**src/rtl/vend_pkg.sv**
```systemverilog
`default_nettype none
// +------------------------------------------------------------------+
// | Package : vend_pkg                                               |
// | Brief   : Shared types and constants for the vending controller: |
// |           FSM state encodings, coin values, default prices and   |
// |           the coin-pulse to BCD conversion helper.               |
// | Rev     : 1.0  initial release                                   |
// +------------------------------------------------------------------+
package vend_pkg;

   typedef enum logic [1:0] {
      ST_DONE = 2'b00,
      ST_IDLE = 2'b01,
      ST_PAY  = 2'b10,
      ST_VEND = 2'b11
   } vend_state_e;

   localparam logic [3:0]  C_COIN_1  = 4'd1;
   localparam logic [3:0]  C_COIN_5  = 4'd5;
   localparam logic [3:0]  C_COIN_10 = 4'd10;

   localparam logic [7:0]  C_DEF_PRICE0 = 8'h15;
   localparam logic [7:0]  C_DEF_PRICE1 = 8'h25;
   localparam logic [7:0]  C_DEF_PRICE2 = 8'h50;
   localparam logic [7:0]  C_DEF_PRICE3 = 8'h99;

   localparam logic [31:0] C_DEF_HOLD_CYCLES    = 32'd100_000_000;
   localparam logic [31:0] C_DEF_TIMEOUT_CYCLES = 32'd500_000_000;

   // Sum of the coins pulsed in one cycle (0..16) as a 3-digit BCD value.
   function automatic logic [11:0] coin_sum_bcd(input logic c1, input logic c5, input logic c10);
      logic [4:0] s;
      logic [4:0] r;
      s = (c1  ? {1'b0, C_COIN_1}  : 5'd0)
        + (c5  ? {1'b0, C_COIN_5}  : 5'd0)
        + (c10 ? {1'b0, C_COIN_10} : 5'd0);
      r = s - 5'd10;
      if (s >= 5'd10) coin_sum_bcd = {4'h0, 4'h1, r[3:0]};
      else            coin_sum_bcd = {4'h0, 4'h0, s[3:0]};
   endfunction

endpackage
`default_nettype wire

```
**src/rtl/bcd_addsub.sv**
```systemverilog
`default_nettype none
// +------------------------------------------------------------------+
// | Module : bcd_addsub                                              |
// | Brief  : 3-digit packed BCD adder/subtractor. co_o is the carry  |
// |          out of the hundreds digit on add (result > 999) and the |
// |          borrow out on subtract (a_i < b_i).                     |
// | Rev    : 1.0  initial release                                    |
// +------------------------------------------------------------------+
module bcd_addsub (
   input  logic [11:0] a_i,
   input  logic [11:0] b_i,
   input  logic        sub_i,
   output logic [11:0] y_o,
   output logic        co_o
);

   // Ripple digit by digit, correcting each nibble back into 0..9.
   always_comb begin
      logic [4:0] t;
      logic       c;
      t   = 5'd0;
      c   = 1'b0;
      y_o = 12'h000;
      for (int k = 0; k < 3; k++) begin
         if (sub_i) begin
            // a-b-c lies in -10..9; bit 4 flags a negative digit result
            t = {1'b0, a_i[4*k +: 4]} - {1'b0, b_i[4*k +: 4]} - {4'b0000, c};
            if (t[4]) begin
               t = t + 5'd10;
               c = 1'b1;
            end else begin
               c = 1'b0;
            end
         end else begin
            t = {1'b0, a_i[4*k +: 4]} + {1'b0, b_i[4*k +: 4]} + {4'b0000, c};
            if (t > 5'd9) begin
               t = t - 5'd10;
               c = 1'b1;
            end else begin
               c = 1'b0;
            end
         end
         y_o[4*k +: 4] = t[3:0];
      end
      co_o = c;
   end

endmodule
`default_nettype wire

```
**src/rtl/vend_ctrl.sv**
```systemverilog
`default_nettype none
// +------------------------------------------------------------------+
// | Module : vend_ctrl                                               |
// | Brief  : Four-item vending controller. Select an item, insert    |
// |          coins (BCD money up to 999), confirm to vend with       |
// |          change or cancel for a refund. All outputs registered.  |
// | Config : define VEND_TIMEOUT_EN to refund automatically after    |
// |          TIMEOUT_CYCLES without customer activity in PAY.        |
// | Rev    : 1.0  initial release                                    |
// +------------------------------------------------------------------+
module vend_ctrl
   import vend_pkg::*;
#(
   parameter logic [7:0]  PRICE0         = C_DEF_PRICE0,
   parameter logic [7:0]  PRICE1         = C_DEF_PRICE1,
   parameter logic [7:0]  PRICE2         = C_DEF_PRICE2,
   parameter logic [7:0]  PRICE3         = C_DEF_PRICE3,
   parameter logic [31:0] HOLD_CYCLES    = C_DEF_HOLD_CYCLES,
   parameter logic [31:0] TIMEOUT_CYCLES = C_DEF_TIMEOUT_CYCLES
) (
   input  logic        clk,
   input  logic        rst,
   input  logic        coin_1,
   input  logic        coin_5,
   input  logic        coin_10,
   input  logic        sel_vld,
   input  logic [1:0]  sel,
   input  logic        confirm,
   input  logic        cancel,
   output logic [7:0]  goods_money,
   output logic [11:0] money,
   output logic [11:0] small_change,
   output logic [1:0]  state,
   output logic        dispense,
   output logic [1:0]  goods_id,
   output logic        coin_reject,
   output logic        short_pay
);

   vend_state_e state_q;
   logic [7:0]  goods_money_q;
   logic [11:0] money_q;
   logic [11:0] small_change_q;
   logic        dispense_q;
   logic [1:0]  goods_id_q;
   logic        coin_reject_q;
   logic        short_pay_q;
   logic [1:0]  sel_idx_q;
   logic [31:0] hold_cnt_q;

   logic [11:0] w_coin_bcd;
   logic        w_any_coin;
   logic [11:0] w_money_sum;
   logic        w_money_ovf;
   logic [11:0] w_change;
   logic        w_short;
   logic        w_timeout;
   logic        w_cancel;

   function automatic logic [7:0] price_of(input logic [1:0] idx);
      case (idx)
         2'd0:    price_of = PRICE0;
         2'd1:    price_of = PRICE1;
         2'd2:    price_of = PRICE2;
         default: price_of = PRICE3;
      endcase
   endfunction

   assign w_coin_bcd = coin_sum_bcd(coin_1, coin_5, coin_10);
   assign w_any_coin = coin_1 | coin_5 | coin_10;

   // Running total plus this cycle's coins; carry out means the total would pass 999.
   bcd_addsub u_coin_add (
      .a_i   (money_q),
      .b_i   (w_coin_bcd),
      .sub_i (1'b0),
      .y_o   (w_money_sum),
      .co_o  (w_money_ovf)
   );

   // Money minus price: borrow is the short-pay compare, the difference is the change.
   bcd_addsub u_change_sub (
      .a_i   (money_q),
      .b_i   ({4'h0, goods_money_q}),
      .sub_i (1'b1),
      .y_o   (w_change),
      .co_o  (w_short)
   );

`ifdef VEND_TIMEOUT_EN
   logic [31:0] to_cnt_q;
   logic        w_activity;

   assign w_activity = w_any_coin | sel_vld | confirm;
   assign w_timeout  = (state_q == ST_PAY) && !w_activity
                       && (to_cnt_q == TIMEOUT_CYCLES - 32'd1);

   // Idle-cycle counter in PAY; any customer input restarts it.
   always_ff @(posedge clk or negedge rst) begin
      if (!rst)
         to_cnt_q <= 32'd0;
      else if ((state_q != ST_PAY) || w_activity || w_timeout)
         to_cnt_q <= 32'd0;
      else
         to_cnt_q <= to_cnt_q + 32'd1;
   end
`else
   localparam logic [31:0] c_unused_timeout = TIMEOUT_CYCLES;
   assign w_timeout = 1'b0;
`endif

   assign w_cancel = cancel | w_timeout;

   // Main transaction FSM with all outputs registered.
   always_ff @(posedge clk or negedge rst) begin
      if (!rst) begin
         state_q        <= ST_IDLE;
         goods_money_q  <= 8'h00;
         money_q        <= 12'h000;
         small_change_q <= 12'h000;
         dispense_q     <= 1'b0;
         goods_id_q     <= 2'd0;
         coin_reject_q  <= 1'b0;
         short_pay_q    <= 1'b0;
         sel_idx_q      <= 2'd0;
         hold_cnt_q     <= 32'd0;
      end else begin
         dispense_q    <= 1'b0;
         coin_reject_q <= 1'b0;
         short_pay_q   <= 1'b0;
         case (state_q)
            ST_IDLE: begin
               // no item chosen yet, so coins are handed back
               if (w_any_coin) coin_reject_q <= 1'b1;
               if (sel_vld) begin
                  goods_money_q <= price_of(sel);
                  sel_idx_q     <= sel;
                  state_q       <= ST_PAY;
               end
            end
            ST_PAY: begin
               if (w_cancel) begin
                  // refund wins over everything; coins this cycle are returned
                  if (w_any_coin) coin_reject_q <= 1'b1;
                  small_change_q <= money_q;
                  hold_cnt_q     <= 32'd0;
                  state_q        <= ST_DONE;
               end else begin
                  if (w_any_coin) begin
                     if (w_money_ovf) coin_reject_q <= 1'b1;
                     else             money_q       <= w_money_sum;
                  end
                  // confirm judges the pre-coin total, so coins arriving
                  // alongside it can only increase the change
                  if (confirm) begin
                     if (w_short) begin
                        short_pay_q <= 1'b1;
                     end else begin
                        dispense_q <= 1'b1;
                        goods_id_q <= sel_idx_q;
                        state_q    <= ST_VEND;
                     end
                  end else if (sel_vld) begin
                     goods_money_q <= price_of(sel);
                     sel_idx_q     <= sel;
                  end
               end
            end
            ST_VEND: begin
               if (w_any_coin) coin_reject_q <= 1'b1;
               small_change_q <= w_change;
               hold_cnt_q     <= 32'd0;
               state_q        <= ST_DONE;
            end
            default: begin
               if (w_any_coin) coin_reject_q <= 1'b1;
               if (sel_vld) begin
                  money_q        <= 12'h000;
                  small_change_q <= 12'h000;
                  goods_money_q  <= price_of(sel);
                  sel_idx_q      <= sel;
                  hold_cnt_q     <= 32'd0;
                  state_q        <= ST_PAY;
               end else if (hold_cnt_q == HOLD_CYCLES - 32'd1) begin
                  money_q        <= 12'h000;
                  small_change_q <= 12'h000;
                  goods_money_q  <= 8'h00;
                  hold_cnt_q     <= 32'd0;
                  state_q        <= ST_IDLE;
               end else begin
                  hold_cnt_q <= hold_cnt_q + 32'd1;
               end
            end
         endcase
      end
   end

   assign state        = state_q;
   assign goods_money  = goods_money_q;
   assign money        = money_q;
   assign small_change = small_change_q;
   assign dispense     = dispense_q;
   assign goods_id     = goods_id_q;
   assign coin_reject  = coin_reject_q;
   assign short_pay    = short_pay_q;

endmodule
`default_nettype wire
```
**config.mk**
```make
export PLATFORM = ihp-sg13g2
export DESIGN_NAME = vend_ctrl
export DESIGN_NICKNAME = d
export VERILOG_FILES = /design/src/rtl/vend_pkg.sv /design/src/rtl/bcd_addsub.sv /design/src/rtl/vend_ctrl.sv
export SDC_FILE = /design/constraint.sdc
export NUM_CORES = 1
export LEC_CHECK = 0
export ABC_AREA = 1
export BUFFER_PORTS_ARGS = -buffer_cell sg13g2_buf_2
export CELL_PAD_IN_SITES_DETAIL_PLACEMENT = 0
export CELL_PAD_IN_SITES_GLOBAL_PLACEMENT = 1
export CORE_ASPECT_RATIO = 1.4
export CORE_MARGIN = 20
export CORE_UTILIZATION = 42
export CTS_CLUSTER_SIZE = 7
export DETAILED_ROUTE_END_ITERATION = 12
export PLACE_DENSITY = 0.89
export SLEW_MARGIN = 20
export SYNTH_ARGS = -nofsm -noshare
export SYNTH_HDL_FRONTEND = slang
export SYNTH_SLANG_ARGS = --single-unit
export TNS_END_PERCENT = 1
```
**constraint.sdc**
```tcl
create_clock -name clk -period 1.8 [get_ports clk]
set_input_delay 0.36 -clock clk [delete_from_list [all_inputs] [get_ports clk]]
set_output_delay 0.36 -clock clk [all_outputs]
set_load 0.01 [all_outputs]
```
==> qor.yml, run 1 <==
run_status:
  outcome: "complete, but fails checks"
  violations: "max-fanout violations, negative setup slack"
logic_synthesis:
  synth-compound-area-share: 0.104
  synth-warning-count: 1
  synthMuxAreaShare: 0
  avgSynthCellArea_sq_um: 14.2
  synth-seq-cells: 71
  mappedNetlistArea_sq_um: 7590
  synth_comb_area_leader: "simple AND/OR/NAND/NOR gates"
  yosys.area_share.simple: 0.316
  syn_nets: 546
  synth-main-ff-cell: "dfrbpq_1"
  synthCells: 536
  synth_seq_area_share: 0.458
  synth_cell_type_count: 33
  synth-xor-area-share: 0.0287
floorplan:
  start_util: 0.432
  rows: 41
  die_area_sq_um: 30600
  die_w_um: 154
  die_y_um: 199
  core_area_sq_um: 17600
  n_tap_cell: 0
  ios: 49
cts:
  clock_path_buffers: 2
  cts_root_buf: "buf_8"
  cts_tree: "built"
  insertion_delay_ns: 0.30
  cts_sinks: 71
  cts.reportedPaths.clkPinSlew_ns: 0.03
  cts_buffers: 17
  h-tree-depth: 4
route:
  routed_wl_mm: 16.1
  metal2_length_mm: 9.24
  firstDrtPassIters: 4
  drc_errors: 0
  num_vias: 4150
  dr_wl_metal3_mm: 5.83
  ant_nets: 0
  routedWlPerCell_um: 22.8
  routed-wl-metal4_mm: 1.05
  routed_via_density: 5.87
  dr.first_iter.drc_count: 240
grt:
  grt_max_degree: 17
  antenna_found_initial: 0
  grt_pass1_vias: 3936
  overflow: 0
  grt_pass1_wl_mm: 25.2
  grt.total_usage: 0.0732
sta:
  drv_slew: 0
  rsz0062_at_grt: "yes"
  drv_fanout: 1
  layout_setup_ws_ns: -0.116
  max_slew_margin: 0.862
  setup_viol_count_final: 23
  finalSetupTns_ns: -1.42
  tightest_slew_ns: 0.345
  fmax_mhz: 522
  timing.final.crit_share: 1.06
  fin_crit_ns: 1.92
  hold_violations: 0
  clock_skew_ns: 0.0127
finish:
  fin_nets: 710
  mostFrequentLayoutCells: "102 x buf_1, 81 x inv_1, 67 x dfrbpq_1"
  n_antenna_cell: 0
  syn_to_final_growth_pct: 26.4
  mostFrequentLayoutCell: "buf_1"
  postLayoutCoreUtil: 0.547
  fin_cells: 707
  drive_above_1_share: 0.232
setup_path:
  critPathMaxFanout: 2
  cp.required_ns: 1.96
  cp.arrival_ns: 2.08
  crit_path_start_kind: "register"
  end_kind: "register"
  crit_type: "reg2reg"
run:
  maxCapViolCount: 0
power:
  p_leak_nw: 551
  ir_drop_mv: 12.4
  power_density_nw_per_um2: 743
placement:
  dp_cells: 643
  dp_hpwl_mm: 12.2
  io_buffers: 47
  gp_congestion: 0.520
hold_path:
  worstHoldPathType: "in2reg"
-- layout make-up --
cell class | count | area (sq um)
multi-input cells | 368 | 3490
tie cells | 1 | 7.26
flip-flops and latches | 71 | 3490
clock inverters | 9 | 49.0
repair buffers | 163 | 1370
clock buffers | 17 | 749
inverters | 78 | 443
fillers | 1005 | 7960
-- state kept, by name, indices dropped and copies added, names as in the netlist, 2 cells and up --
register      cells
goods_id          2
goods_money       6
hold_cnt_q       32
money            12
sel_idx_q         2
small_change     12
state             2
-- repair_timing --
item | CTS | global route
setup endpoints to repair | 24 | 45
hold buffers | 0 | 0
setup buffers | 27 | 13
pin swaps | 13 | 13
gates resized for setup | 11 | 24
-- path summary, 6_finish.rpt --
kind / from / endpoint / slack [ns] / depth (start not counted)
min: sel[0] / sel_idx_q[0] / 0.26 / 3
max in group asynchronous: rst / hold_cnt_q[3] / 0.98 / 3
max reg2reg: money[1] / small_change[2] / -0.12 / 22
max: money[1] / small_change[2] / -0.12 / 22
min in group asynchronous: rst / hold_cnt_q[13] / 0.29 / 1
min reg2reg: goods_id[0] / goods_id[0] / 0.28 / 2
-- layer usage --
layer,share of wire,vias to the layer above,GRT usage
Metal2,0.57,1854,0.212
Metal5,0,-,0
Metal3,0.36,159,0.0932
Metal1,-,2137,-
Metal4,0.065,0,0.00378
-- synthesized netlist by cell type, types with 2 or more instances --
| cell type | number | area [sq um] |
|---|---|---|
| nor4_1 | 4 | 43.5 |
| nand2_2 | 42 | 457 |
| a21oi_2 | 4 | 58.1 |
| nand4_1 | 6 | 65.3 |
| buf_1 | 9 | 65.3 |
| nor2_2 | 8 | 87.1 |
| a22oi_1 | 7 | 75.9 |
| inv_4 | 2 | 21.8 |
| nor3_1 | 35 | 318 |
| nand2_1 | 55 | 399 |
| dfrbpq_1 | 71 | 3480 |
| nor2b_1 | 7 | 63.5 |
| o21ai_1 | 36 | 327 |
| xor2_1 | 4 | 58.1 |
| buf_2 | 2 | 18.1 |
| xnor2_1 | 11 | 160 |
| a21o_1 | 3 | 38.1 |
| nor2_1 | 60 | 435 |
| inv_1 | 75 | 408 |
| and3_1 | 2 | 25.4 |
| nand3_1 | 39 | 354 |
| buf_8 | 5 | 118 |
| nor2b_2 | 2 | 25.4 |
| a21oi_1 | 29 | 263 |
| nand2b_1 | 9 | 81.6 |
| a221oi_1 | 2 | 29.0 |
-- worst max-delay path, stage by stage (launching register included) --
cell and delay [ns]:
dfrbpq_2 0.19, inv_4 0.02, nand3_1 0.12, nand2_2 0.05
buf_1 0.08, buf_1 0.07, buf_1 0.07, buf_1 0.08
buf_1 0.07, buf_1 0.07, buf_1 0.08, buf_1 0.07
buf_1 0.07, buf_1 0.07, buf_1 0.07, buf_1 0.07
buf_1 0.06, buf_1 0.06, buf_1 0.07, nor2_1 0.04
o21ai_1 0.10, a22oi_1 0.10, o21ai_1 0.11
-- stage by stage --
step | cell area (sq um) | hold WS (ns) | total power [mW] | setup WS [ns]
floorplan | 7590 | 0.273 | 4.13 | -0.0332
global placement | 8380 | 0.278 | 4.80 | -0.172
detailed placement | 8380 | 0.281 | 4.86 | -0.294
CTS | 9430 | 0.250 | 7.01 | -0.0286
global route | 9590 | 0.268 | 7.51 | -0.232
finish | 9590 | 0.260 | 7.13 | -0.116
-- power by group --
| group | internal (mW) | switching, mW | total, mW |
|---|---|---|---|
| Clock | 1.34 | 0.536 | 1.88 |
| Sequential | 2.58 | 0.152 | 2.73 |
| Combinational | 1.05 | 1.47 | 2.52 |
| Total | 4.97 | 2.16 | 7.13 |
-- kinds of logic after synthesis --
logic type             count (synthesis)
buffers and inverters                 96
flip-flops                            71
AO/OA/AOI/OAI                         81
XOR/XNOR                              15
AND/OR/NAND/NOR                      272
other                                  1
(Power assumes the default switching activity.)
==> run 2: changes to the inputs <==
--- a/config.mk
+++ b/config.mk
@@ -15,6 +15,7 @@
 export CTS_CLUSTER_SIZE = 7
 export DETAILED_ROUTE_END_ITERATION = 12
 export PLACE_DENSITY = 0.89
+export SETUP_SLACK_MARGIN = 0.1
 export SLEW_MARGIN = 20
 export SYNTH_ARGS = -nofsm -noshare
 export SYNTH_HDL_FRONTEND = slang
==> qor.yml, run 2 (same netlist as run 1, synthesis figures left out) <==
run_status:
  outcome: "complete, but fails checks"
  violations: "max-fanout violations, negative setup slack"
power:
  seq_power_share: 0.388  # +0.005
  power_density_nw_per_um2: 742  # -0.17%
  netSwitchingFraction: 0.300  # -0.00221
  clkPwrFrac: 0.267  # +0.003
  p_leak_nw: 556  # +0.83%
  internal_power_mw: 4.93  # -0.88%
  ir_drop_mv: 12.9  # +4.0%
  p_comb_frac: 0.346  # -0.008
  switching_power_mw: 2.12  # -1.9%
cts:
  cts_root_buf: "buf_8"
  cts.reportedPaths.clkPinSlew_ns: 0.03  # about the same
  clock_path_buffers: 2  # unchanged
  ctsHoldBuffers: 0  # unchanged
  cts_tree: "built"
  cts_buffers: 17  # unchanged
  h-tree-depth: 4  # unchanged
  cts_sinks: 71  # unchanged
  insertion_delay_ns: 0.30  # about the same
floorplan:
  die_w_um: 154  # unchanged
  rows: 41  # unchanged
  die_area_sq_um: 30600  # unchanged
  core_area_sq_um: 17600  # unchanged
  die_y_um: 199  # unchanged
  n_tap_cell: 0  # unchanged
  start_util: 0.432  # unchanged
  ios: 49  # unchanged
finish:
  regArea_sq_um: 3480  # about the same
  mostFrequentLayoutCells: "78 x inv_1, 77 x buf_1, 68 x dfrbpq_1"
  finalInstanceArea_sq_um: 9500  # -1.0%
  nFillCells: 1015  # +1.0%
  mostFrequentLayoutCell: "inv_1"
  top_register: "hold_cnt_q"
  syn_to_final_growth_pct: 25.1
  largest_register_ffs: 32  # unchanged
  fin_nets: 685  # -3.5%
  fin_cells: 682  # -3.5%
  drive_above_1_share: 0.252  # +0.0202
  postLayoutCoreUtil: 0.541  # -0.00558
  n_antenna_cell: 0  # unchanged
  multiInputGateArea_sq_um: 3520  # +0.94%
sta:
  setup_viol_count_final: 19  # -17%
  clock_skew_ns: 0.0115  # -0.00129 ns
  timing.final.crit_share: 1.03  # -0.0297
  fin_crit_ns: 1.86  # -0.0535 ns
  fmax_mhz: 537  # +2.9%
  tightest_slew_ns: 0.350  # +0.00441 ns
  hold_violations: 0  # unchanged
  finalSetupTns_ns: -0.509  # +0.911 ns
  drv_fanout: 1  # unchanged
  drv_slew: 0  # unchanged
  rsz0062_at_grt: "yes"
  max_slew_margin: 0.861  # -0.00176
  layout_setup_ws_ns: -0.0621  # +0.0535 ns
route:
  routed_wl_mm: 15.7  # -2.8%
  firstDrtPassIters: 4  # unchanged
  drc_errors: 0  # unchanged
  num_vias: 4053  # -2.3%
  routed_via_density: 5.94  # +1.2%
  dr.first_iter.drc_count: 220  # -8.3%
  routedWlPerCell_um: 23.0  # +0.77%
  ant_nets: 0  # unchanged
hold_path:
  worstHoldPathType: "in2reg"
run:
  maxCapViolCount: 0  # unchanged
grt:
  antenna_found_initial: 0  # unchanged
  grt_pass1_vias: 3844  # -2.3%
  grt_max_degree: 17  # unchanged
  grt.total_usage: 0.0712  # -0.00202
  overflow: 0  # unchanged
  grt_pass1_wl_mm: 24.6  # -2.5%
setup_path:
  critPathMaxFanout: 3  # +1
  crit_type: "reg2reg"
  cp.required_ns: 1.98  # +0.02 ns
  crit_path_start_kind: "register"
  end_kind: "register"
  cp.arrival_ns: 2.04  # -0.04 ns
placement:
  pre_cts_ws_ns: -0.294  # unchanged
  io_buffers: 47  # unchanged
  placed_area_sq_um: 8380  # unchanged
  dp_hpwl_mm: 12.2  # unchanged
  gp_congestion: 0.520  # unchanged
  dp_cells: 643  # unchanged
-- run 2: worst max-delay path: stages (launching register included) --
cell and delay (ns):
dfrbpq_1 0.18, nand3_1 0.12, nor2b_2 0.07, nand3_1 0.10, nand2b_1 0.13, nor2b_2 0.09, nand3_1 0.14, nor2_2 0.09
nand3_1 0.13, nor2b_1 0.11, nand4_1 0.12, nor4_1 0.14, nand2_1 0.13, nor3_2 0.10, nor2_1 0.05, nor2_1 0.05
-- run 2: repair_timing --
action                                  4_1_cts  5_1_grt
gates resized for setup                      23       27
setup buffers                                12        1
endpoints found under the setup margin       36       46
pin swaps                                    23       19
-- run 2: path summary, 6_finish.rpt --
check / from / to / slack (ns) / cells past startpoint
max in group asynchronous: rst / hold_cnt_q[3] / 0.98 / 3
setup reg to reg: hold_cnt_q[1] / hold_cnt_q[22] / -0.06 / 15
setup / recovery: hold_cnt_q[1] / hold_cnt_q[22] / -0.06 / 15
min in group asynchronous: rst / hold_cnt_q[13] / 0.29 / 1
hold reg to reg: goods_id[1] / goods_id[1] / 0.29 / 2
hold / removal: sel[0] / sel_idx_q[0] / 0.26 / 3
-- run 2: metrics by stage --
stage	hold WS (ns)	power, mW
CTS	0.250	6.92
detailed placement	0.281	4.86
finish	0.259	7.05
global route	0.274	7.41
floorplan	0.273	4.13
global placement	0.278	4.80
-- run 2: final cells by class --
cell class / instances / share of cell area
multi-input combinational: 368 / 0.371
clock inverter: 9 / 0.00516
inverter: 78 / 0.0472
clock buffer: 17 / 0.0789
tie: 1 / 0.000764
timing repair buffer: 138 / 0.130
sequential: 71 / 0.367
-- run 2: metal layers --
layer	part of all wire	global-route usage	wire, um
Metal2	0.58	0.205	9020
Metal4	0.059	0.00272	930
Metal3	0.36	0.0918	5720
Metal5	0	0	0
-- run 2: power groups by stage --
stage               Clock, mW  Sequential, mW  Combinational, mW
finish                   1.88            2.73               2.44
global route             1.98            2.75               2.68
global placement            0            2.74               2.06
floorplan                   0            2.76               1.37
CTS                      1.91            2.73               2.28
detailed placement          0            2.75               2.11
==> run 3: changes to the inputs <==
--- a/config.mk
+++ b/config.mk
@@ -5,16 +5,15 @@
 export SDC_FILE = /design/constraint.sdc
 export NUM_CORES = 1
 export LEC_CHECK = 0
-export ABC_AREA = 1
 export BUFFER_PORTS_ARGS = -buffer_cell sg13g2_buf_2
 export CELL_PAD_IN_SITES_DETAIL_PLACEMENT = 0
 export CELL_PAD_IN_SITES_GLOBAL_PLACEMENT = 1
 export CORE_ASPECT_RATIO = 1.4
 export CORE_MARGIN = 20
-export CORE_UTILIZATION = 42
+export CORE_UTILIZATION = 35
 export CTS_CLUSTER_SIZE = 7
 export DETAILED_ROUTE_END_ITERATION = 12
-export PLACE_DENSITY = 0.89
+export PLACE_DENSITY = 0.77
 export SETUP_SLACK_MARGIN = 0.1
 export SLEW_MARGIN = 20
 export SYNTH_ARGS = -nofsm -noshare
==> qor.yml, run 3 <==
run_status:
  outcome: "complete, but fails checks"
  violations: "max-fanout violations"
sta:
  fin_crit_ns: 1.62  # -0.239 ns
  rsz0062_at_grt: "yes"
  drv_slew: 0  # unchanged
  drv_fanout: 1  # unchanged
  tightest_slew_ns: 0.343  # -0.00650 ns
  layout_setup_ws_ns: 0.176  # +0.239 ns
  finalSetupTns_ns: 0  # +0.509 ns
  max_slew_margin: 0.863  # +0.00259
  hold_violations: 0  # unchanged
  timing.final.crit_share: 0.902  # -0.133
  whs_ns: 0.274  # +0.0143 ns
  setup_viol_count_final: 0  # -19
  fmax_mhz: 616  # +15%
  clock_skew_ns: 0.00422  # -0.00724 ns
setup_path:
  r2r_start: "hold_cnt_q[7]"
  crit_type: "reg2reg"
  critPathMaxFanout: 5  # +2
  crit_path_start_kind: "register"
  cp.arrival_ns: 1.80  # -0.24 ns
  end_kind: "register"
  cp.required_ns: 1.98  # about the same
  crit_start: "hold_cnt_q[7]"
logic_synthesis:
  synth_common_cells: "71 x dfrbpq_1, 70 x o21ai_1, 63 x nand2_1, 63 x nor2_1, 30 x buf_1"
  synth-warning-count: 1  # unchanged
  yosys-top-cells-area: "dfrbpq_1 42%, o21ai_1 7.7%, nand2_1 5.6%, nor2_1 5.6%, mux2_1 3.8%"
  synth-seq-cells: 71  # unchanged
  syn_nets: 568  # +4.0%
  avgSynthCellArea_sq_um: 14.7  # +3.8%
  yosysMostFrequentCell: "dfrbpq_1"
  synthCells: 558  # +4.1%
  synth-main-ff-cell: "dfrbpq_1"
  mappedNetlistArea_sq_um: 8210  # +8.1%
  synth_cell_type_count: 35  # +6.1%
  synth_seq_area_share: 0.424  # -0.0343
  synth_top_area_share: 0.424  # -0.0343
  synth_area_leader_cell: "dfrbpq_1"
finish:
  regArea_sq_um: 3480  # about the same
  fin_nets: 678  # -1.0%
  fin_cells: 675  # -1.0%
  largest_register_ffs: 32  # unchanged
  postLayoutCoreUtil: 0.424  # -0.117
  top_register: "hold_cnt_q"
  n_antenna_cell: 0  # unchanged
  nFillCells: 1437  # +42%
  multiInputGateArea_sq_um: 4250  # +21%
  drive_above_1_share: 0.133  # -0.119
  syn_to_final_growth_pct: 18.4
  mostFrequentLayoutCell: "buf_1"
  mostFrequentLayoutCells: "80 x buf_1, 70 x o21ai_1, 69 x dfrbpq_1"
placement:
  gp_congestion: 0.511  # -1.6%
  io_buffers: 47  # unchanged
  pre_cts_ws_ns: 0.0369  # +0.331 ns
  dp_cells: 633  # -1.6%
  dp_hpwl_mm: 13.9  # +14%
route:
  num_vias: 4287  # +5.8%
  drc_errors: 0  # unchanged
  ant_nets: 0  # unchanged
  firstDrtPassIters: 5  # +1
  routedWlPerCell_um: 26.1  # +13%
  routed_wl_mm: 17.6  # +12%
  routed_via_density: 6.35  # +6.9%
  dr.first_iter.drc_count: 264  # +20%
cts:
  cts_root_buf: "buf_8"
  clock_path_buffers: 2  # unchanged
  insertion_delay_ns: 0.29  # about the same
  ctsHoldBuffers: 0  # unchanged
  cts_buffers: 17  # unchanged
  cts_tree: "built"
  cts.reportedPaths.clkPinSlew_ns: 0.03  # about the same
  cts_sinks: 71  # unchanged
  h-tree-depth: 4  # unchanged
floorplan:
  die_area_sq_um: 37500  # +23%
  ios: 49  # unchanged
  n_tap_cell: 0  # unchanged
  die_w_um: 169  # +10%
  start_util: 0.358  # -0.0747
  core_area_sq_um: 22900  # +31%
  rows: 47  # +15%
  die_y_um: 221  # +11%
grt:
  grt_pass1_vias: 4095  # +6.5%
  grt_max_degree: 17  # unchanged
  grt_pass1_wl_mm: 27.2  # +11%
  grt.total_usage: 0.0650  # -0.00615
  overflow: 0  # unchanged
  antenna_found_initial: 0  # unchanged
power:
  power_density_nw_per_um2: 618  # -17%
  ir_drop_mv: 6.35  # -51%
  p_leak_nw: 875  # +57%
hold_path:
  worstHoldPathType: "in2reg"
  min-delay-start: "sel[1]"
run:
  maxCapViolCount: 0  # unchanged
## run 3: cell count changes after synthesis, moves of 8 or more
cell	before	now
inv_1	75	23
nand2_2	42	0
o21ai_1	36	70
buf_1	9	30
mux2_1	0	17
nand3_1	39	22
nor3_1	35	20
xor2_1	4	16
a21o_1	3	12
and2_1	1	10
nor4_1	4	13
nand2_1	55	63
## run 3: logic make-up (layout without fill, tap and decap cells)
family / count (synthesis) / in the layout / share of synthesized area
muxes: 17 / 17 / 0.0376
AOI/OAI and AO/OA: 123 / 123 / 0.148
DFF: 71 / 71 / 0.424
buffers and inverters: 64 / 181 / 0.0628
other: 1 / 1 / 0.000884
xor gates and xnor gates: 33 / 33 / 0.0584
and+or+nand+nor: 249 / 249 / 0.268
## run 3: final timing paths
check | endpoint | slack, ns | depth (start not counted)
setup / recovery | hold_cnt_q[31] | 0.18 | 9
max in group asynchronous | money[7] | 0.98 | 3
hold / removal | goods_money[2] | 0.27 | 2
hold reg to reg | small_change[11] | 0.28 | 2
min in group asynchronous | hold_cnt_q[3] | 0.30 | 1
setup reg to reg | hold_cnt_q[31] | 0.18 | 9
## run 3: layout make-up
class                      count  share of cell area
clock buffer                  17              0.0771
clock inverter                 9             0.00504
inverter                      23              0.0129
multi-input combinational    422               0.438
sequential                    71               0.358
tie                            1            0.000747
timing repair buffer         132               0.108
## run 3: what timing repair did
item	4_1_cts	5_1_grt
endpoints found under the hold margin	0	0
pin swaps	2	8
setup buffers	3	13
endpoints found under the setup margin	8	32
gates resized for setup	1	10
## run 3: per-stage QoR
| step | total power, mW | cell area (sq um) |
|---|---|---|
| floorplan | 3.63 | 8210 |
| global placement | 4.05 | 8750 |
| global route | 6.30 | 9720 |
| CTS | 6.00 | 9570 |
| detailed placement | 4.09 | 8750 |
| finish | 6.01 | 9720 |
## run 3: power by group
part | total, mW | switching (mW) | internal [mW]
Clock | 1.89 | 0.542 | 1.34
Sequential | 2.53 | 0.106 | 2.43
Combinational | 1.59 | 0.937 | 0.651
## run 3: per-layer routing
metal   share of wire  up-vias  track usage  wire, um
Metal2           0.57     1911        0.181      9940
Metal3           0.38      161       0.0887      6700
Metal5        0.00051        -            0         9
Metal1              -     2211            -         -
Metal4          0.053        4      0.00259       938
## run 3: worst max-delay path, stage by stage (launching register included)
cell      delay (ns)
dfrbpq_1        0.20
nand4_1         0.13
buf_2           0.12
nor3_2          0.14
nand3_1         0.15
or4_1           0.22
nor2_2          0.12
nand4_1         0.14
a21o_1          0.15
a21o_1          0.11
